The PDK used here is IHP SG13G2 with a modified .lib file: the timing, capacitance and power values were changed, while the .lef, .gds and wire RC files are unchanged. All results below are for the modified .lib, and differ from what the original PDK gives.

**config.mk**
```make
export PLATFORM = ihp-sg13g2
export DESIGN_NAME = dmem_controller
export DESIGN_NICKNAME = d
export VERILOG_FILES = /design/src/rtl/dmem_pkg.sv /design/src/rtl/dmem_rr_arb.sv /design/src/rtl/dmem_controller.sv
export SDC_FILE = /design/constraint.sdc
export NUM_CORES = 1
export LEC_CHECK = 0
export BUFFER_PORTS_ARGS = -buffer_cell sg13g2_buf_2
export CAP_MARGIN = 20
export CORE_AREA = 18 18 180 264
export DETAILED_ROUTE_END_ITERATION = 8
export DIE_AREA = 0 0 198 282
export LIB_FILES = /design/modified/sg13g2_stdcell_typ_1p20V_25C.lib
export PLACE_DENSITY = 0.49
export SLEW_MARGIN = 20
export SYNTH_ARGS = -nofsm -noshare
export SYNTH_HDL_FRONTEND = slang
export SYNTH_HIERARCHICAL = 1
export SYNTH_SLANG_ARGS = --single-unit
```
**constraint.sdc**
```tcl
create_clock -name clk -period 1.7 [get_ports clk]
set_input_delay 0.085 -clock clk [delete_from_list [all_inputs] [get_ports clk]]
set_output_delay 0.085 -clock clk [all_outputs]
set_load 0.01 [all_outputs]
```
**src/rtl/dmem_pkg.sv**
```systemverilog
// Shared definitions for the data-memory sequencing controller:
// access-type encodings, FSM states and beat-count decoding.
package dmem_pkg;

   localparam logic [2:0] CTRL_B  = 3'b000;
   localparam logic [2:0] CTRL_H  = 3'b001;
   localparam logic [2:0] CTRL_W  = 3'b010;
   localparam logic [2:0] CTRL_BU = 3'b100;
   localparam logic [2:0] CTRL_HU = 3'b101;

   typedef enum logic [1:0] {
      ST_IDLE  = 2'd0,
      ST_BEAT  = 2'd1,
      ST_RWAIT = 2'd2,
      ST_DONE  = 2'd3
   } state_t;

   typedef struct packed {
      logic       legal;
      logic [2:0] beats;
   } beat_info_t;

   // Number of byte beats for an access type; illegal types report zero beats.
   function automatic beat_info_t beat_info(input logic [2:0] ctrl);
      beat_info_t bi;
      bi.legal = 1'b1;
      bi.beats = 3'd0;
      case (ctrl)
         CTRL_B, CTRL_BU: bi.beats = 3'd1;
         CTRL_H, CTRL_HU: bi.beats = 3'd2;
         CTRL_W:          bi.beats = 3'd4;
         default:         bi.legal = 1'b0;
      endcase
      return bi;
   endfunction

endpackage

```
**src/rtl/dmem_rr_arb.sv**
```systemverilog
// Two-way round-robin arbiter. On a tie the port not granted last wins;
// the last-grant register only moves when the owner accepts a grant.
module dmem_rr_arb (
   input  logic       clk,
   input  logic       rst,
   input  logic [1:0] req,
   input  logic       update,
   output logic       grant,
   output logic       last_grant
);

   // Grant index: a lone requester wins, a tie goes to the other port.
   always_comb begin
      grant = 1'b0;
      case (req)
         2'b01:   grant = 1'b0;
         2'b10:   grant = 1'b1;
         2'b11:   grant = ~last_grant;
         default: grant = 1'b0;
      endcase
   end

   // Remember the accepted grant; reset value makes port 0 win the first tie.
   always_ff @(posedge clk or posedge rst) begin
      if (rst) last_grant <= 1'b1;
      else if (update) last_grant <= grant;
   end

endmodule

```
**src/rtl/dmem_controller.sv**
```systemverilog
// Serializes byte/halfword/word accesses from two requesters onto a
// byte-wide synchronous-read RAM, little-endian, with load extension.
// Handshake: a port holds Req and its fields stable; the controller
// samples Req only in IDLE and answers with a one-cycle Done pulse.
module dmem_controller
   import dmem_pkg::*;
#(
   parameter int AW = 11
) (
   input  logic          clk,
   input  logic          rst,
   input  logic [1:0]    Req,
   input  logic [1:0]    Wr,
   input  logic [2:0]    Ctrl0,
   input  logic [2:0]    Ctrl1,
   input  logic [31:0]   Addr0,
   input  logic [31:0]   Addr1,
   input  logic [31:0]   WData0,
   input  logic [31:0]   WData1,
   output logic [1:0]    Done,
   output logic [1:0]    Err,
   output logic [31:0]   RData,
   output logic [AW-1:0] MemAddr,
   output logic          MemWe,
   output logic [7:0]    MemWData,
   input  logic [7:0]    MemRData,
   output state_t        dbg_state
);

   state_t          state, state_nxt;
   logic            winner, wr_q, err_q;
   logic [2:0]      ctrl_q;
   logic [AW-1:0]   addr_q;
   logic [31:0]     wdata_q, asm_q, ext_data;
   logic [1:0]      cnt, last_q, cap_idx;
   logic            grant, last_grant, arb_update;
   logic            sel_wr;
   logic [2:0]      sel_ctrl;
   logic [31:0]     sel_addr, sel_wdata;
   beat_info_t      bi;
   logic            unused_bits;

   assign sel_wr     = grant ? Wr[1]  : Wr[0];
   assign sel_ctrl   = grant ? Ctrl1  : Ctrl0;
   assign sel_addr   = grant ? Addr1  : Addr0;
   assign sel_wdata  = grant ? WData1 : WData0;
   assign bi         = beat_info(sel_ctrl);
   assign arb_update = (state == ST_IDLE) && (Req != 2'b00);
   assign dbg_state  = state;
   // Read byte lands one cycle after issue: BEAT sees beat cnt-1, RWAIT the last.
   assign cap_idx    = (state == ST_RWAIT) ? last_q : cnt - 2'd1;
   assign unused_bits = ^{sel_addr[31:AW], bi.beats[2], last_grant};

   dmem_rr_arb u_arb (
      .clk        (clk),
      .rst        (rst),
      .req        (Req),
      .update     (arb_update),
      .grant      (grant),
      .last_grant (last_grant)
   );

   // FSM state register; reset aborts any access in flight.
   always_ff @(posedge clk or posedge rst) begin
      if (rst) state <= ST_IDLE;
      else     state <= state_nxt;
   end

   // Next-state logic.
   always_comb begin
      state_nxt = state;
      case (state)
         ST_IDLE:  if (Req != 2'b00) state_nxt = bi.legal ? ST_BEAT : ST_DONE;
         ST_BEAT:  if (cnt == last_q) state_nxt = wr_q ? ST_DONE : ST_RWAIT;
         ST_RWAIT: state_nxt = ST_DONE;
         ST_DONE:  state_nxt = ST_IDLE;
         default:  state_nxt = ST_IDLE;
      endcase
   end

   // Latch the winning request, step the beat counter, assemble load bytes.
   always_ff @(posedge clk or posedge rst) begin
      if (rst) begin
         winner  <= 1'b0;
         wr_q    <= 1'b0;
         err_q   <= 1'b0;
         ctrl_q  <= '0;
         addr_q  <= '0;
         wdata_q <= '0;
         last_q  <= '0;
         cnt     <= '0;
         asm_q   <= '0;
      end else begin
         case (state)
            ST_IDLE: begin
               if (arb_update) begin
                  winner  <= grant;
                  wr_q    <= sel_wr;
                  ctrl_q  <= sel_ctrl;
                  addr_q  <= sel_addr[AW-1:0];
                  wdata_q <= sel_wdata;
                  err_q   <= ~bi.legal;
                  last_q  <= bi.beats[1:0] - 2'd1;
                  cnt     <= '0;
                  asm_q   <= '0;
               end
            end
            ST_BEAT: begin
               cnt <= cnt + 2'd1;
               if (!wr_q && cnt != 2'd0) asm_q[{cap_idx, 3'b000} +: 8] <= MemRData;
            end
            ST_RWAIT: asm_q[{cap_idx, 3'b000} +: 8] <= MemRData;
            default: ;
         endcase
      end
   end

   // Sign or zero extension of the assembled load value.
   always_comb begin
      ext_data = 32'd0;
      case (ctrl_q)
         CTRL_B:  ext_data = {{24{asm_q[7]}}, asm_q[7:0]};
         CTRL_H:  ext_data = {{16{asm_q[15]}}, asm_q[15:0]};
         CTRL_W:  ext_data = asm_q;
         CTRL_BU: ext_data = {24'd0, asm_q[7:0]};
         CTRL_HU: ext_data = {16'd0, asm_q[15:0]};
         default: ext_data = 32'd0;
      endcase
   end

   // Outputs decode from state only, so reset silences MemWe at once.
   always_comb begin
      MemAddr  = '0;
      MemWe    = 1'b0;
      MemWData = 8'd0;
      Done     = 2'b00;
      Err      = 2'b00;
      RData    = 32'd0;
      case (state)
         ST_BEAT: begin
            MemAddr  = addr_q + {{(AW-2){1'b0}}, cnt};
            MemWe    = wr_q;
            MemWData = wdata_q[{cnt, 3'b000} +: 8];
         end
         ST_DONE: begin
            Done[winner] = 1'b1;
            Err[winner]  = err_q;
            if (!wr_q && !err_q) RData = ext_data;
         end
         default: ;
      endcase
   end

endmodule

```
**ihp-sg13g2_excerpts/config.mk**
```make
# Some lines of ihp-sg13g2/config.mk
# A value set with ?= is a default, which the design's own settings replace.
export DONT_USE_CELLS += \
sg13g2_lgcp_1 \
sg13g2_sighold \
sg13g2_slgcp_1 \
sg13g2_dfrbp_2
export MIN_ROUTING_LAYER    ?= Metal2
export MAX_ROUTING_LAYER    ?= Metal5
```
**ihp-sg13g2_excerpts/tech.lef**
```lef
# Some lines of ihp-sg13g2/lef/sg13g2_tech.lef
LAYER Metal1
  TYPE ROUTING ;
  DIRECTION HORIZONTAL ;
  PITCH 0.42 ;
  WIDTH 0.16 ;
END Metal1
LAYER Metal2
  TYPE ROUTING ;
  DIRECTION VERTICAL ;
  PITCH 0.48 ;
  WIDTH 0.20 ;
END Metal2
LAYER Metal3
  TYPE ROUTING ;
  DIRECTION HORIZONTAL ;
  PITCH 0.42 ;
  WIDTH 0.20 ;
END Metal3
LAYER Metal4
  TYPE ROUTING ;
  DIRECTION VERTICAL ;
  PITCH 0.48 ;
  WIDTH 0.20 ;
END Metal4
LAYER Metal5
  TYPE ROUTING ;
  DIRECTION HORIZONTAL ;
  PITCH 0.42 ;
  WIDTH 0.20 ;
END Metal5
# Some lines of ihp-sg13g2/lef/sg13g2_stdcell.lef
SITE CoreSite
  CLASS CORE ;
  SIZE 0.48 BY 3.78 ;
END CoreSite
```
**ihp-sg13g2_excerpts/setRC.tcl**
```tcl
# Some lines of ihp-sg13g2/setRC.tcl
# kohm/um and pF/um, for estimates until the routed wires are extracted.
set_layer_rc -layer Metal2 -resistance 2.53519E-03 -capacitance 1.69121E-04
set_layer_rc -layer Metal3 -resistance 1.54329E-03 -capacitance 1.82832E-04
set_layer_rc -layer Metal4 -resistance 6.31424E-04 -capacitance 1.66454E-04
set_layer_rc -layer Metal5 -resistance 6.84051E-04 -capacitance 8.57431E-05
set_wire_rc -signal -resistance 2.07259E-03 -capacitance 1.73072E-04
set_wire_rc -clock -resistance 2.48603E-03 -capacitance 1.44812E-04
```
**ihp-sg13g2_excerpts/modified/cells.lib**
```liberty
/* Modified .lib (not the original IHP SG13G2 values) */
/* Excerpt of the modified library that the flow read. It holds, for a selection of cell families,
   the type with the most total area after synthesis of run 1. It also covers part of the worst
   setup path after synthesis of run 1. Delay tables are given for some arcs of that path, cut to
   the rows and columns near its slews and loads. Further tables are examples, with their first few
   index points only. Other cells, attributes and tables are omitted. */
/* /design/modified/sg13g2_stdcell_typ_1p20V_25C.lib (modified) */
library (sg13g2_stdcell_typ_1p20V_25C) {
  delay_model : table_lookup;
  capacitive_load_unit (1,pf);
  leakage_power_unit : "1pW";
  time_unit : "1ns";
  voltage_unit : "1V";
  nom_voltage : 1.2;
  power_lut_template (POWER_7x7ds1) {
    variable_1 : input_transition_time;
    variable_2 : total_output_net_capacitance;
  }
  lu_table_template (TIMING_DELAY_7x7ds1) {
    variable_1 : input_net_transition;
    variable_2 : total_output_net_capacitance;
  }
  power_lut_template (passive_POWER_7x1ds1) {
    variable_1 : input_transition_time;
  }
  cell (sg13g2_a21oi_1) {
    area : 9.072;
    cell_leakage_power : 115.622;
    pin (Y) {
      direction : "output";
      function : "!((A1*A2)+B1)";
      max_capacitance : 0.3;
      timing () {
        related_pin : "A1";
        timing_sense : negative_unate;
        timing_type : combinational;
        cell_rise (TIMING_DELAY_7x7ds1) {
          index_1 ("0.0186, 0.0966, 0.174");
          index_2 ("0.001, 0.0234, 0.039");
          values ( \
            "0.0304916, 0.116157, 0.174678", \
            "0.0472211, 0.137255, 0.196052", \
            "0.0563788, 0.154994, 0.214539" \
          );
        }
      }
      internal_power () {
        related_pin : "B1";
        rise_power (POWER_7x7ds1) {
          index_1 ("0.0186, 0.0966");
          index_2 ("0.001, 0.0234, 0.039");
          values ( \
            "0.00158744, 0.00190417, 0.00187495", \
            "0.00154536, 0.00172801, 0.00176201" \
          );
        }
      }
    }
    pin (A1) {
      direction : "input";
      capacitance : 0.00259197;
    }
    pin (A2) {
      direction : "input";
      capacitance : 0.00262256;
    }
    pin (B1) {
      direction : "input";
      capacitance : 0.00247533;
    }
  }
  cell (sg13g2_and2_1) {
    area : 9.072;
    cell_leakage_power : 169.26;
    pin (X) {
      direction : "output";
      function : "(A*B)";
      max_capacitance : 0.3;
      timing () {
        related_pin : "A";
        timing_sense : positive_unate;
        timing_type : combinational;
        cell_rise (TIMING_DELAY_7x7ds1) {
          index_1 ("0.0186, 0.0966");
          index_2 ("0.001, 0.0234");
          values ( \
            "0.0609937, 0.124275", \
            "0.0906082, 0.154785" \
          );
        }
      }
    }
    pin (A) {
      direction : "input";
      capacitance : 0.00279682;
    }
    pin (B) {
      direction : "input";
      capacitance : 0.00278973;
    }
  }
  cell (sg13g2_buf_16) {
    area : 45.36;
    cell_leakage_power : 1828.71;
    pin (X) {
      direction : "output";
      function : "A";
      max_capacitance : 4.8;
      timing () {
        related_pin : "A";
        timing_sense : positive_unate;
        timing_type : combinational;
        cell_fall (TIMING_DELAY_7x7ds1) {
          index_1 ("0.0186, 0.0966");
          index_2 ("0.001, 0.3744, 0.624");
          values ( \
            "0.0631229, 0.12956, 0.165312", \
            "0.100157, 0.167888, 0.203552" \
          );
        }
      }
    }
    pin (A) {
      direction : "input";
      capacitance : 0.0144924;
    }
  }
  cell (sg13g2_dfrbpq_1) {
    area : 48.9888;
    cell_leakage_power : 439.044;
    pin (Q) {
      direction : "output";
      function : "IQ";
      max_capacitance : 0.3;
      timing () {
        related_pin : "CLK";
        timing_sense : non_unate;
        timing_type : rising_edge;
        cell_fall (TIMING_DELAY_7x7ds1) {
          index_1 ("0.0186, 0.0966");
          index_2 ("0.001, 0.0234, 0.039");
          values ( \
            "0.101828, 0.138018, 0.160862", \
            "0.12665, 0.162923, 0.185858" \
          );
        }
      }
    }
    pin (CLK) {
      direction : "input";
      capacitance : 0.00249271;
      internal_power () {
        rise_power (passive_POWER_7x1ds1) {
          index_1 ("0.0186, 0.0966, 0.174");
          values ( \
            "0.00850604, 0.00820859, 0.00822891" \
          );
        }
      }
    }
    pin (D) {
      direction : "input";
      capacitance : 0.00127766;
    }
    pin (RESET_B) {
      direction : "input";
      capacitance : 0.00457799;
    }
    ff (IQ,IQN) {
      clear : "RESET_B'";
      clocked_on : "CLK";
      next_state : "D";
    }
  }
  cell (sg13g2_inv_1) {
    area : 5.4432;
    cell_leakage_power : 72.4537;
    pin (Y) {
      direction : "output";
      function : "!(A)";
      max_capacitance : 0.3;
      timing () {
        related_pin : "A";
        timing_sense : negative_unate;
        timing_type : combinational;
        cell_rise (TIMING_DELAY_7x7ds1) {
          index_1 ("0.0186, 0.0966, 0.174");
          index_2 ("0.001, 0.0234");
          values ( \
            "0.0189195, 0.0781051", \
            "0.0366467, 0.117189", \
            "0.0455026, 0.148148" \
          );
        }
      }
    }
    pin (A) {
      direction : "input";
      capacitance : 0.00249468;
    }
  }
  cell (sg13g2_mux2_1) {
    area : 18.144;
    cell_leakage_power : 216.778;
    pin (X) {
      direction : "output";
      function : "(!S*A0)+(S*A1)";
      max_capacitance : 0.3;
      timing () {
        related_pin : "A0";
        timing_sense : positive_unate;
        timing_type : combinational;
        cell_rise (TIMING_DELAY_7x7ds1) {
          index_1 ("0.0186, 0.0966");
          index_2 ("0.001, 0.0234");
          values ( \
            "0.0653205, 0.123709", \
            "0.0946831, 0.153347" \
          );
        }
      }
    }
    pin (A0) {
      direction : "input";
      capacitance : 0.00278055;
    }
    pin (A1) {
      direction : "input";
      capacitance : 0.00288461;
    }
    pin (S) {
      direction : "input";
      capacitance : 0.00505031;
    }
  }
  cell (sg13g2_nand2_1) {
    area : 7.2576;
    cell_leakage_power : 74.746;
    pin (Y) {
      direction : "output";
      function : "!(A*B)";
      max_capacitance : 0.3;
    }
    pin (A) {
      direction : "input";
      capacitance : 0.00239532;
    }
    pin (B) {
      direction : "input";
      capacitance : 0.00247184;
    }
  }
  cell (sg13g2_nand2b_2) {
    area : 14.5152;
    pin (Y) {
      direction : "output";
      function : "!(!A_N*B)";
      max_capacitance : 0.6;
      timing () {
        related_pin : "B";
        timing_sense : negative_unate;
        timing_type : combinational;
        cell_fall (TIMING_DELAY_7x7ds1) {
          index_1 ("0.0186, 0.0966");
          index_2 ("0.001, 0.0468");
          values ( \
            "0.0170478, 0.0800395", \
            "0.0301, 0.105633" \
          );
        }
      }
    }
    pin (A_N) {
      direction : "input";
      capacitance : 0.00182573;
    }
    pin (B) {
      direction : "input";
      capacitance : 0.004661;
    }
  }
  cell (sg13g2_nor2_2) {
    area : 10.8864;
    pin (Y) {
      direction : "output";
      function : "!(A+B)";
      max_capacitance : 0.3;
      timing () {
        related_pin : "B";
        timing_sense : negative_unate;
        timing_type : combinational;
        cell_rise (TIMING_DELAY_7x7ds1) {
          index_1 ("0.0186, 0.0966");
          index_2 ("0.001, 0.0234");
          values ( \
            "0.0211214, 0.0675357", \
            "0.0350777, 0.0906046" \
          );
        }
      }
    }
    pin (A) {
      direction : "input";
      capacitance : 0.00528102;
    }
    pin (B) {
      direction : "input";
      capacitance : 0.00509993;
    }
  }
  cell (sg13g2_nor2b_1) {
    area : 9.072;
    cell_leakage_power : 85.9703;
    pin (Y) {
      direction : "output";
      function : "!(A+!B_N)";
      max_capacitance : 0.3;
    }
    pin (A) {
      direction : "input";
      capacitance : 0.00266037;
    }
    pin (B_N) {
      direction : "input";
      capacitance : 0.002062;
    }
  }
  cell (sg13g2_o21ai_1) {
    area : 9.072;
    cell_leakage_power : 159.566;
    pin (Y) {
      direction : "output";
      function : "!((A1+A2)*B1)";
      max_capacitance : 0.3;
      timing () {
        related_pin : "A1";
        timing_sense : negative_unate;
        timing_type : combinational;
        cell_rise (TIMING_DELAY_7x7ds1) {
          index_1 ("0.0186, 0.0966");
          index_2 ("0.001, 0.0234, 0.039");
          values ( \
            "0.0481259, 0.161011, 0.238308", \
            "0.0686508, 0.184343, 0.261844" \
          );
        }
      }
      internal_power () {
        related_pin : "B1";
        rise_power (POWER_7x7ds1) {
          index_1 ("0.0186, 0.0966");
          index_2 ("0.001, 0.0234");
          values ( \
            "0.0012946, 0.00168719", \
            "0.00117737, 0.00150676" \
          );
        }
      }
    }
    pin (A1) {
      direction : "input";
      capacitance : 0.00313554;
    }
    pin (A2) {
      direction : "input";
      capacitance : 0.00310676;
    }
    pin (B1) {
      direction : "input";
      capacitance : 0.00298496;
    }
  }
  cell (sg13g2_or3_1) {
    area : 12.7008;
    cell_leakage_power : 140.211;
    pin (X) {
      direction : "output";
      function : "(A+B+C)";
      max_capacitance : 0.3;
      timing () {
        related_pin : "A";
        timing_sense : positive_unate;
        timing_type : combinational;
        cell_rise (TIMING_DELAY_7x7ds1) {
          index_1 ("0.0186, 0.0966, 0.174");
          index_2 ("0.001, 0.0234, 0.039");
          values ( \
            "0.040025, 0.0819621, 0.109062", \
            "0.065374, 0.107556, 0.134631", \
            "0.0826082, 0.125467, 0.152519" \
          );
        }
      }
    }
    pin (A) {
      direction : "input";
      capacitance : 0.00306119;
    }
    pin (B) {
      direction : "input";
      capacitance : 0.0029826;
    }
    pin (C) {
      direction : "input";
      capacitance : 0.00283563;
    }
  }
  cell (sg13g2_xnor2_1) {
    area : 14.5152;
    cell_leakage_power : 280.464;
    pin (Y) {
      direction : "output";
      function : "!(A^B)";
      max_capacitance : 0.3;
      timing () {
        related_pin : "A";
        timing_sense : non_unate;
        timing_type : combinational;
        cell_rise (TIMING_DELAY_7x7ds1) {
          index_1 ("0.0186, 0.0966, 0.174");
          index_2 ("0.001, 0.0234");
          values ( \
            "0.0603797, 0.206921", \
            "0.090951, 0.242627", \
            "0.109942, 0.273467" \
          );
        }
      }
    }
    pin (A) {
      direction : "input";
      capacitance : 0.00618397;
    }
    pin (B) {
      direction : "input";
      capacitance : 0.00559714;
    }
  }
}
```
The following results are with the modified .lib, not the original.
=== Cells and area after synthesis of run 1, for the excerpt's cell types ===
{| class="wikitable"
|+ Instances and area
! library cell !! number !! area (sq um)
|-
| dfrbpq_1 || 87 || 4262.0
|-
| a21oi_1 || 68 || 616.9
|-
| o21ai_1 || 60 || 544.3
|-
| mux2_1 || 28 || 508.0
|-
| nor2b_1 || 56 || 508.0
|-
| nand2_1 || 69 || 500.8
|-
| and2_1 || 42 || 381.0
|-
| buf_16 || 7 || 317.5
|-
| xnor2_1 || 12 || 174.2
|-
| inv_1 || 19 || 103.4
|-
| or3_1 || 2 || 25.4
|-
| nor2_2 || 2 || 21.8
|-
| nand2b_2 || 1 || 14.5
|-
| other types (20) || 141 || 1741.3
|-
| all cells || 594 || 9719.2
|}

=== Cell delays on the worst setup path before layout of run 1 ===
Ideal clock, no wire load.

* Path kind: reg2reg
* Clock arrival at the launching flip-flop: 0.0000 ns

{| class="wikitable"
|+ Arc by arc
! library cell !! pins !! transitions !! slew at the input (ns) !! load capacitance (pF) !! arc delay (ns)
|-
| dfrbpq_1 || CLK to Q || rise to fall || 0.0000 || 0.0242 || 0.1333
|-
| buf_16 || A to X || fall to fall || 0.0536 || 0.0304 || 0.0850
|-
| nor2_2 || B to Y || fall to rise || 0.0228 || 0.0105 || 0.0417
|-
| nand2b_2 || B to Y || rise to fall || 0.0429 || 0.0072 || 0.0301
|-
| buf_8 || A to X || fall to fall || 0.0239 || 0.0244 || 0.0738
|-
| buf_16 || A to X || fall to fall || 0.0249 || 0.0415 || 0.0733
|-
| buf_16 || A to X || fall to fall || 0.0239 || 0.0810 || 0.0799
|-
| buf_16 || A to X || fall to fall || 0.0311 || 0.0305 || 0.0743
|-
| o21ai_1 || A1 to Y || fall to rise || 0.0221 || 0.0013 || 0.0504
|}

* Arrival time: 0.6420 ns
* Data required time: 1.6198 ns
* Path slack: 0.9779 ns

The following results are with the modified .lib, not the original.
==> summary.md, run 1 <==
| Metric | Value |
|---|---|
| Cell type with the highest aggregate area in the netlist | `dfrbpq_1` |
| Xor-xnor portion of the synthesized cell area | `1.79%` |
| Cell area after synthesis | `0.00972 sq mm` |
| Core Footprint | `0.0391 sq mm` |
| Top_reg_cell synth | `dfrbpq_1` |
| CTS tree | `done` |
| Final Instance Count excl. Fillers | `885` |
| TritonCTS buffer count | `17` |
| Critical path endpoint | `wdata_q[28]` |
| Failing checks | `fanout limit` |
| Worst-path cell chain | `dlygate4sd3_1 -> buf_2 -> nand2b_1 -> and2_1 -> buf_1 -> buf_1 -> a21oi_1 -> dlygate4sd3_1 -> o21ai_1` |
| Setup CP Type | `in2reg` |
| Tcrit/Tclk final | `83.7%` |
| Main combinational cell family by area after synthesis | `simple AND/OR/NAND/NOR gates` |
| Syn Nets | `742` |
| FF-to-FF Start | `u_arb/last_grant` |
| Avg WL per Cell | `26.9 um` |
| Total grt overflow | `0` |
| Worst reg2reg path depth | `7` |
| Max-fanout violation count | `1` |
| Final Wtd Congestion | `0.537` |
| Fill cell total of the finished layout | `2614` |
| Crit path largest cell delay | `0.39 ns` |
| Die Y-Extent | `282 um` |
| PnR worst setup slack | `0.277 ns` |
| Boundary pin count | `206` |
| Fin. max-slew vios | `0` |
| Critical Path Sink Type | `register` |
| CTS Sinks | `87` |
| IO Port Bufs | `163` |
| GRT Util Overall | `5.65%` |
| Htree depth | `4` |
| Routed vias/inst | `5.50` |
| First-pass DRT Iterations | `4` |
| Max Clock Skew | `0.00340 ns` |
| Synthesis-to-finish area growth | `33.5%` |
| Metal4 wirelength from detailed routing | `138 um` |
| Most frequent cells in the layout | `buf_2 (168), dfrbpq_1 (87), dlygate4sd3_1 (85)` |
| Setup total negative slack | `0 ns` |
| Reg clk slew, reported paths | `0.03 ns` |
| Starting Density | `24.8%` |
| Die span in x | `198 um` |
| Hold Violations, Final | `0` |
| Highest routed metal layer | `Metal4` |
| Post-synthesis sequential area ratio | `43.9%` |
| Endpoints failing setup | `0` |
| Detailed-route DRC error count | `0` |
| Leakage | `1.69 uW` |
| Synth warnings | `4` |
| Cell variety after synth | `33` |
| Post-CTS Resized | `0` |
| Tap Cells | `0` |
| Total number of vias | `4870` |
| Post-Syn Area per Cell | `16.4 sq um` |
| DP HPWL | `18.7 mm` |
| Worst EP required | `1.89 ns` |
| Metal3 wire length | `9.75 mm` |
| Die area | `0.0558 sq mm` |
| Root buffer selected by CTS | `buf_8` |
| Max stage delay cell, worst path | `dlygate4sd3_1` |
| Wire length on Metal2 | `13.9 mm` |
| Number of global-route vias before repair | `5031` |
| Post-layout utilization of the core | `33.2%` |
| R2r setup slk | `0.39 ns` |
| Largest cells by area after synthesis | `dfrbpq_1 (44%), a21oi_1 (6.3%), o21ai_1 (5.6%), mux2_1 (5.2%), nor2b_1 (5.2%)` |
| Tightest Pin Transition | `0.397 ns` |
| Synth top area share | `43.9%` |
| Rows | `64` |
| Status | `finished, violations left` |
| Max_cap viols | `0` |
| Clock Path Buffers | `2` |
| Share of cells above drive strength 1 | `21.7%` |
| Number of synthesized register bits | `87` |
| Arrival @ worst endpoint | `1.61 ns` |
| Most common cell after layout, fill and taps aside | `buf_2` |
| P per Cell Area | `625 mW/mm^2` |
| Final ANT Viol Nets | `0` |
| Synth Instances | `594` |
| Peak supply drop | `7.33 mV` |
| Final nets | `1026` |
| Initial antenna violation count | `0` |
| RSZ-0062 raised after global routing | `false` |
| Delay-heaviest family, CP | `buffers and inverters` |
| Pre-CTS setup slack | `0.635 ns` |
| Antenna cells | `0` |
| F_max | `0.703 GHz` |
| Minimum clock period | `1.42 ns` |
| Largest net degree at the start of global routing | `17` |
| Post-synthesis mux area share | `8.36%` |
| Worst Path Buf+Inv | `5` |
| Simple-Gate Fraction of Synth Area | `20.5%` |
| Worst min path class | `in2reg` |
| First DRT Iteration DRCs | `266` |
| Compound-Gate Fraction of Synth Area | `14.7%` |
| CP Launch Type | `primary input` |
| Slew HR | `84.2%` |
| Critical path depth | `9` |
| DRT Wirelength | `23.8 mm` |
| RR Endpoint | `wdata_q[28]` |
| First-pass GRT wire length | `35.6 mm` |
| Placed insts | `774` |
| Worst skew pair latency | `0.27 ns` |
| Worst-path maximum fanout | `8` |
| Critical path launch point | `Req[0]` |
[layout make-up]
cell class / count / area, sq um / area share [%]
Clock inverter: 9 / 49.0 / 0.378
Clock buffer: 17 / 749 / 5.78
Inverter: 21 / 122 / 0.937
Sequential cell: 87 / 4260 / 32.9
Multi-Input combinational cell: 433 / 4410 / 34.0
Timing Repair Buffer: 318 / 3380 / 26.1
[metal layers]
metal,up-vias,track usage [%]
Metal1,2649,-
Metal3,37,8.26
Metal5,-,0
Metal2,2184,15.0
Metal4,0,0
[synth_stat cells, types with 8 or more instances]
| master | n |
|---|---|
| inv_1 | 19 |
| mux2_1 | 28 |
| a21oi_1 | 68 |
| buf_1 | 9 |
| xnor2_1 | 12 |
| nor2b_1 | 56 |
| buf_8 | 10 |
| dfrbpq_1 | 87 |
| nor2_1 | 31 |
| mux4_1 | 8 |
| nand2_1 | 69 |
| and2_1 | 42 |
| nand3_1 | 10 |
| a22oi_1 | 13 |
| o21ai_1 | 60 |
| buf_2 | 15 |
| a21o_1 | 9 |
| buf_4 | 12 |
[power breakdown]
part	internal, uW	switching [uW]
sequential	3050	378
clock	1150	645
combinational	1430	1450
total	5630	2480
[flip-flops by register name, summed over array words and instances, names as in the netlist]
| register | cells |
|---|---|
| ctrl_q | 3 |
| wdata_q | 32 |
| asm_q | 32 |
| wr_q | 1 |
| winner | 1 |
| cnt | 2 |
| last_q | 1 |
| addr_q | 11 |
| dbg_state | 2 |
| u_arb/last_grant | 1 |
| err_q | 1 |
[worst min path at each step]
stage | cells past startpoint | endpoint | from | slack, ns
3_3_place_gp | 2 | wdata_q[9] | wdata_q[9] | 0.17
4_1_cts | 3 | u_arb/last_grant | Req[1] | 0.0007
3_5_place_dp | 2 | wdata_q[9] | wdata_q[9] | 0.17
2_1_floorplan | 2 | u_arb/last_grant | Req[0] | 0.16
5_1_grt | 4 | addr_q[4] | Addr1[4] | 0.0009
6_report | 5 | last_q[0] | Ctrl0[1] | 0.02
[worst reg2reg max path: stages, from the launching register on]
cell and delay, ns:
dfrbpq_1 0.12, nand2b_1 0.05, and2_1 0.16, buf_1 0.21, buf_1 0.19, a21oi_1 0.06
dlygate4sd3_1 0.39, o21ai_1 0.06
[cell families (layout without fill, tap and decap cells)]
family          count (synthesis)  in the layout
xor+xnor                       12             12
simple gates                  234            234
buf+inv                        74            365
compound gates                151            151
flops                          87             87
mux                            36             36
[timing repair]
| action | in CTS | in global routing |
|---|---|---|
| hold buffers | 82 | 3 |
| hold endpoints to repair | 60 | 3 |
| setup buffers | 0 | 0 |
[metrics by stage]
stage | power [uW] | hold WS, ns | cell area (sq um)
2_1_floorplan | 5680 | 0.156 | 9720
3_3_place_gp | 6200 | 0.172 | 10800
3_5_place_dp | 6220 | 0.174 | 10800
4_1_cts | 8240 | 0.000721 | 12900
5_1_grt | 8710 | 0.000855 | 13000
6_report | 8110 | 0.0163 | 13000
No activity file was read; power rests on OpenSTA's default activity.
==> inputs of run 2 (changes only) <==
PLACE_DENSITY = 0.51   (was 0.49)
clock period = 1.2 ns   (was 1.7 ns; I/O delays follow)
The following results are with the modified .lib, not the original.
==> summary.md, run 2 (synthesis gave the netlist of run 1 again) <==
| Metric | Value |
|---|---|
| Routed vias/inst | `5.58` |
| Rows | `64` |
| Die Y-Extent | `282 um` |
| Die span in x | `198 um` |
| Most frequent cells in the layout | `buf_2 (179), dlygate4sd3_1 (100), dfrbpq_1 (87)` |
| DP HPWL | `19.0 mm` |
| Reg clk slew, reported paths | `0.03 ns` |
| Failing checks | `fanout limit` |
| Max_cap viols | `0` |
| Minimum clock period | `1.17 ns` |
| Max Clock Skew | `0.00634 ns` |
| FF-to-FF Start | `u_arb/last_grant` |
| Final Wtd Congestion | `0.536` |
| Seq pwr share | `42.3%` |
| Clk pwr share | `21.9%` |
| Hold Violations, Final | `0` |
| Root buffer selected by CTS | `buf_8` |
| First-pass DRT Iterations | `4` |
| NetSw | `3520 uW` |
| Worst skew pair latency | `0.27 ns` |
| Core Footprint | `0.0391 sq mm` |
| Metal4 wirelength from detailed routing | `276 um` |
| Total number of vias | `5051` |
| Boundary pin count | `206` |
| Tightest Pin Transition | `0.403 ns` |
| P per Cell Area | `863 mW/mm^2` |
| Worst Hold Endpoint | `addr_q[1]` |
| Final nets | `1047` |
| Design area | `0.0133 sq mm` |
| Htree depth | `4` |
| Worst-path maximum fanout | `8` |
| Slew HR | `83.9%` |
| Die area | `0.0558 sq mm` |
| Setup CP Type | `in2reg` |
| Placement Cell Area | `0.0109 sq mm` |
| Internal cell power | `7980 uW` |
| Metal3 wire length | `9.78 mm` |
| Largest net degree at the start of global routing | `17` |
| GRT Util Overall | `5.83%` |
| Wire length on Metal2 | `14.6 mm` |
| Fin. max-slew vios | `0` |
| Most common cell after layout, fill and taps aside | `buf_2` |
| CP Launch Type | `primary input` |
| Critical Path Sink Type | `register` |
| Worst min path class | `in2reg` |
| R2r setup slk | `0.13 ns` |
| IO Port Bufs | `163` |
| Share of cells above drive strength 1 | `23.0%` |
| Hold_sp | `Addr0[1]` |
| Starting Density | `24.8%` |
| Status | `finished, violations left` |
| Tap Cells | `0` |
| Sw Ratio | `30.6%` |
| Hold Crit Depth | `4` |
| Leading registers by flop count | `asm_q (32), wdata_q (32), addr_q (11)` |
| Endpoints failing setup | `0` |
| Worst reg2reg path depth | `6` |
| Setup total negative slack | `0 ns` |
| F_max | `0.857 GHz` |
| Worst EP required | `1.39 ns` |
| Max stage delay cell, worst path | `dlygate4sd3_1` |
| Crit path largest cell delay | `0.37 ns` |
| Worst-path cell chain | `dlygate4sd3_1 -> buf_2 -> nand2b_1 -> and2_1 -> buf_2 -> a21oi_1 -> dlygate4sd3_1 -> o21ai_1` |
| Arrival @ worst endpoint | `1.35 ns` |
| CTS Sinks | `87` |
| RR Endpoint | `wdata_q[17]` |
| Avg WL per Cell | `27.2 um` |
| Peak supply drop | `8.96 mV` |
| First-pass GRT wire length | `37.0 mm` |
| Combinational share of power | `35.8%` |
| Initial antenna violation count | `0` |
| TritonCTS buffer count | `17` |
| Synthesis-to-finish area growth | `37.0%` |
| RSZ-0062 raised after global routing | `true` |
| Antenna cells | `0` |
| Total grt overflow | `0` |
| CTS tree | `done` |
| Setup bufs post-CTS | `0` |
| First DRT Iteration DRCs | `202` |
| Detailed-route DRC error count | `0` |
| Max-fanout violation count | `1` |
| Clock Path Buffers | `2` |
| Final ANT Viol Nets | `0` |
| Number of global-route vias before repair | `5195` |
| Tcrit/Tclk final | `97.2%` |
| Leakage | `1.69 uW` |
| DRT Wirelength | `24.6 mm` |
## run 2: changes by cell type in the layout (fill, tap and decap cells not counted)
cell           previous run  this run
buf_1                    65        57
buf_2                   168       179
buf_4                     0         2
buf_8                     1         2
dlygate4sd3_1            85       100
inv_1                    28        27
inv_2                     1         2
nand2b_1                  2         1
nand2b_2                  1         2
## run 2: what timing repair did
action                                  4_1_cts  5_1_grt
endpoints found under the setup margin        2       27
resized for setup                             2        6
endpoints found under the hold margin        79        0
hold buffers                                100        0
## run 2: layout make-up
type,count,area [sq um]
multi-input cells,433,4410
clock buffers,17,749
inverters,21,123
clock inverters,9,49.0
flip-flops and latches,87,4260
fillers,2538,25800
repair buffers,339,3720
## run 2: worst max-delay path by stage
stage	end	slack [ns]	from
2_1_floorplan	addr_q[0]	0.42	rst
3_3_place_gp	asm_q[5]	0.19	dbg_state[0]
3_5_place_dp	asm_q[5]	0.18	dbg_state[0]
4_1_cts	MemWData[6]	0.01	dbg_state[0]
5_1_grt	u_arb/last_grant	-0.04	Req[0]
6_report	wdata_q[17]	0.03	Req[0]
## run 2: routing by layer
metal | GRT usage (%) | up-vias | part of all wire (%)
Metal3 | 8.41 | 53 | 40
Metal5 | 0 | - | 0.0041
Metal2 | 15.5 | 2296 | 59
Metal1 | - | 2700 | -
Metal4 | 0.109 | 2 | 1.1
## run 2: worst max-delay path, delay by kind of cell
| family | cells | cell delay [ns] |
|---|---|---|
| AOI/OAI and AO/OA | 2 | 0.10 |
| and+or+nand+nor | 2 | 0.22 |
| buffers and inverters | 4 | 0.96 |
## run 2: stage by stage
step	hold slack [ns]	setup WS (ns)	util [%]	total power [uW]	instances
2_1_floorplan	0.131	0.422	-	8040	594
3_3_place_gp	0.172	0.192	27.7	8810	780
3_5_place_dp	0.174	0.178	27.7	8850	780
4_1_cts	0.000445	0.0140	34.0	11600	906
5_1_grt	0.0000201	-0.0427	34.0	12300	906
6_report	0.00617	0.0335	34.0	11500	906
## run 2: power groups by stage
| stage | clock network (uW) | logic [uW] | registers, uW |
|---|---|---|---|
| 2_1_floorplan | 0 | 3380 | 4660 |
| 3_3_place_gp | 0 | 3910 | 4900 |
| 3_5_place_dp | 0 | 3930 | 4920 |
| 4_1_cts | 2600 | 4140 | 4890 |
| 5_1_grt | 2710 | 4620 | 4990 |
| 6_report | 2520 | 4110 | 4870 |
==> inputs of run 3 (changes only) <==
CORE_AREA = 18 18 137 199   (was 18 18 180 264)
DIE_AREA = 0 0 155 217   (was 0 0 198 282)
PLACE_DENSITY = not set   (was 0.51)
PLACE_DENSITY_LB_ADDON = 0.08   (was not set)
The following results are with the modified .lib, not the original.
==> summary.md, run 3 (synthesis gave the netlist of run 1 again) <==
| Metric | Value |
|---|---|
| Status | `finished, violations left` |
| Failing checks | `fanout limit` |
| Final ANT Viol Nets | `0` |
| Worst EP required | `1.14 ns` |
| Share of cells above drive strength 1 | `21.8%` |
| Arrival @ worst endpoint | `1.07 ns` |
| GRT Util Overall | `9.96%` |
| Worst-path cell chain | `buf_1 -> mux4_1 -> nor2b_1 -> buf_2` |
| Synthesis-to-finish area growth | `37.7%` |
| Most common cell after layout, fill and taps aside | `buf_2` |
| Crit path largest cell delay | `0.29 ns` |
| Leading registers by flop count | `asm_q (32), wdata_q (32), addr_q (11)` |
| Peak supply drop | `19.2 mV` |
| Most frequent cells in the layout | `buf_2 (172), dlygate4sd3_1 (106), dfrbpq_1 (87)` |
| Worst Path Buf+Inv | `2` |
| Wire length on Metal2 | `13.9 mm` |
| Max-fanout violation count | `1` |
| TritonCTS buffer count | `17` |
| FF-to-FF Start | `u_arb/last_grant` |
| Tap Cells | `0` |
| Max stage delay cell, worst path | `buf_1` |
| Placed insts | `780` |
| Routed vias/inst | `5.71` |
| Metal4 wirelength from detailed routing | `1.10 mm` |
| R2r setup slk | `0.19 ns` |
| RSZ-0062 raised after global routing | `false` |
| Hold Violations, Final | `0` |
| Worst-path maximum fanout | `8` |
| Total grt overflow | `0` |
| Die area | `0.0336 sq mm` |
| Critical path launch point | `cnt[1]` |
| Setup CP Type | `reg2out` |
| Critical path endpoint | `MemWData[5]` |
| First DRT Iteration DRCs | `282` |
| Final Wtd Congestion | `0.571` |
| Htree depth | `4` |
| Detailed-route DRC error count | `0` |
| Minimum clock period | `1.13 ns` |
| RR Endpoint | `wdata_q[21]` |
| First-pass DRT Iterations | `4` |
| DP HPWL | `18.2 mm` |
| Tcrit/Tclk final | `94.0%` |
| IO Port Bufs | `163` |
| Metal3 wire length | `9.88 mm` |
| Final nets | `1053` |
| Leakage | `0.612 uW` |
| Worst skew pair latency | `0.28 ns` |
| Critical Path Sink Type | `primary output` |
| DRT Wirelength | `24.9 mm` |
| Die span in x | `155 um` |
| Design area | `0.0134 sq mm` |
| CTS tree | `done` |
| Core Footprint | `0.0211 sq mm` |
| Largest net degree at the start of global routing | `17` |
| Delay-heaviest family, CP | `buffers and inverters` |
| Clock Path Buffers | `2` |
| Avg WL per Cell | `27.3 um` |
| Fin. max-slew vios | `0` |
| P per Cell Area | `853 mW/mm^2` |
| Boundary pin count | `206` |
| CP Launch Type | `register` |
| Number of global-route vias before repair | `5355` |
| Setup bufs post-CTS | `0` |
| Max_cap viols | `0` |
| Final Instance Count excl. Fillers | `912` |
| Root buffer selected by CTS | `buf_8` |
| Placement Cell Area | `0.0108 sq mm` |
| Tightest Pin Transition | `0.360 ns` |
| Die Y-Extent | `217 um` |
| F_max | `0.886 GHz` |
| Hold WS | `0.180 ns` |
| Initial antenna violation count | `0` |
| Critical path depth | `4` |
| Starting Density | `46.1%` |
| First-pass GRT wire length | `37.7 mm` |
| Max Clock Skew | `0.00357 ns` |
| Slew HR | `85.7%` |
| Reg clk slew, reported paths | `0.03 ns` |
| Total number of vias | `5204` |
| Worst reg2reg path depth | `7` |
| Setup total negative slack | `0 ns` |
| Endpoints failing setup | `0` |
| Worst min path class | `reg2reg` |
| Rows | `47` |
| CTS Sinks | `87` |
| Antenna cells | `0` |
==> run 3: changes by cell type in the layout (fill, tap and decap cells not counted), sizes merged <==
cell	change
dlygate4sd3	+6
==> run 3: worst min path at each step <==
stage / from / endpoint / depth (start not counted)
after floorplan: Req[0] / u_arb/last_grant / 2
after global placement: wdata_q[24] / wdata_q[24] / 2
after detailed placement: wdata_q[2] / wdata_q[2] / 2
after CTS: wdata_q[2] / wdata_q[2] / 2
after global routing: wdata_q[27] / wdata_q[27] / 2
final: wdata_q[1] / wdata_q[1] / 2
==> run 3: tightest hold or removal path, stage by stage, from the launching register on <==
cell and delay (ns):
dfrbpq_1 0.11, nand2_1 0.02, o21ai_1 0.03
==> run 3: repair_timing <==
item                                   4_1_cts  5_1_grt
hold buffers                               106        0
gates resized for setup                      0        4
endpoints found under the hold margin       83        0
setup endpoints to repair                    0       21
==> run 3: metrics by stage <==
stage,setup slack (ns),util [%],total power [uW]
after floorplan,0.422,-,8040
after global placement,0.250,51.5,8640
after detailed placement,0.206,51.5,8770
after CTS,0.0401,63.5,11400
after global routing,0.00568,63.5,12100
final,0.0719,63.5,11400
==> run 3: layout make-up <==
cell class                 instances  area (sq um)
multi-input combinational        433          4410
clock inverter                     9          49.0
clock buffer                      17           749
sequential                        87          4260
timing repair buffer             345          3780
fill                            1051          7680
inverter                          21           123
==> run 3: routing by layer <==
| metal | up-vias | global-route usage, % | share of wire, % |
|---|---|---|---|
| Metal4 | 2 | 0.319 | 4.4 |
| Metal3 | 124 | 13.7 | 40 |
| Metal2 | 2374 | 27.3 | 56 |
| Metal5 | - | 0 | 0.012 |
| Metal1 | 2704 | - | - |
==> run 3: power breakdown <==
| group | internal, uW | switching [uW] |
|---|---|---|
| sequential | 4320 | 575 |
| clock | 1630 | 845 |
| combinational | 1980 | 2060 |
| total | 7930 | 3480 |
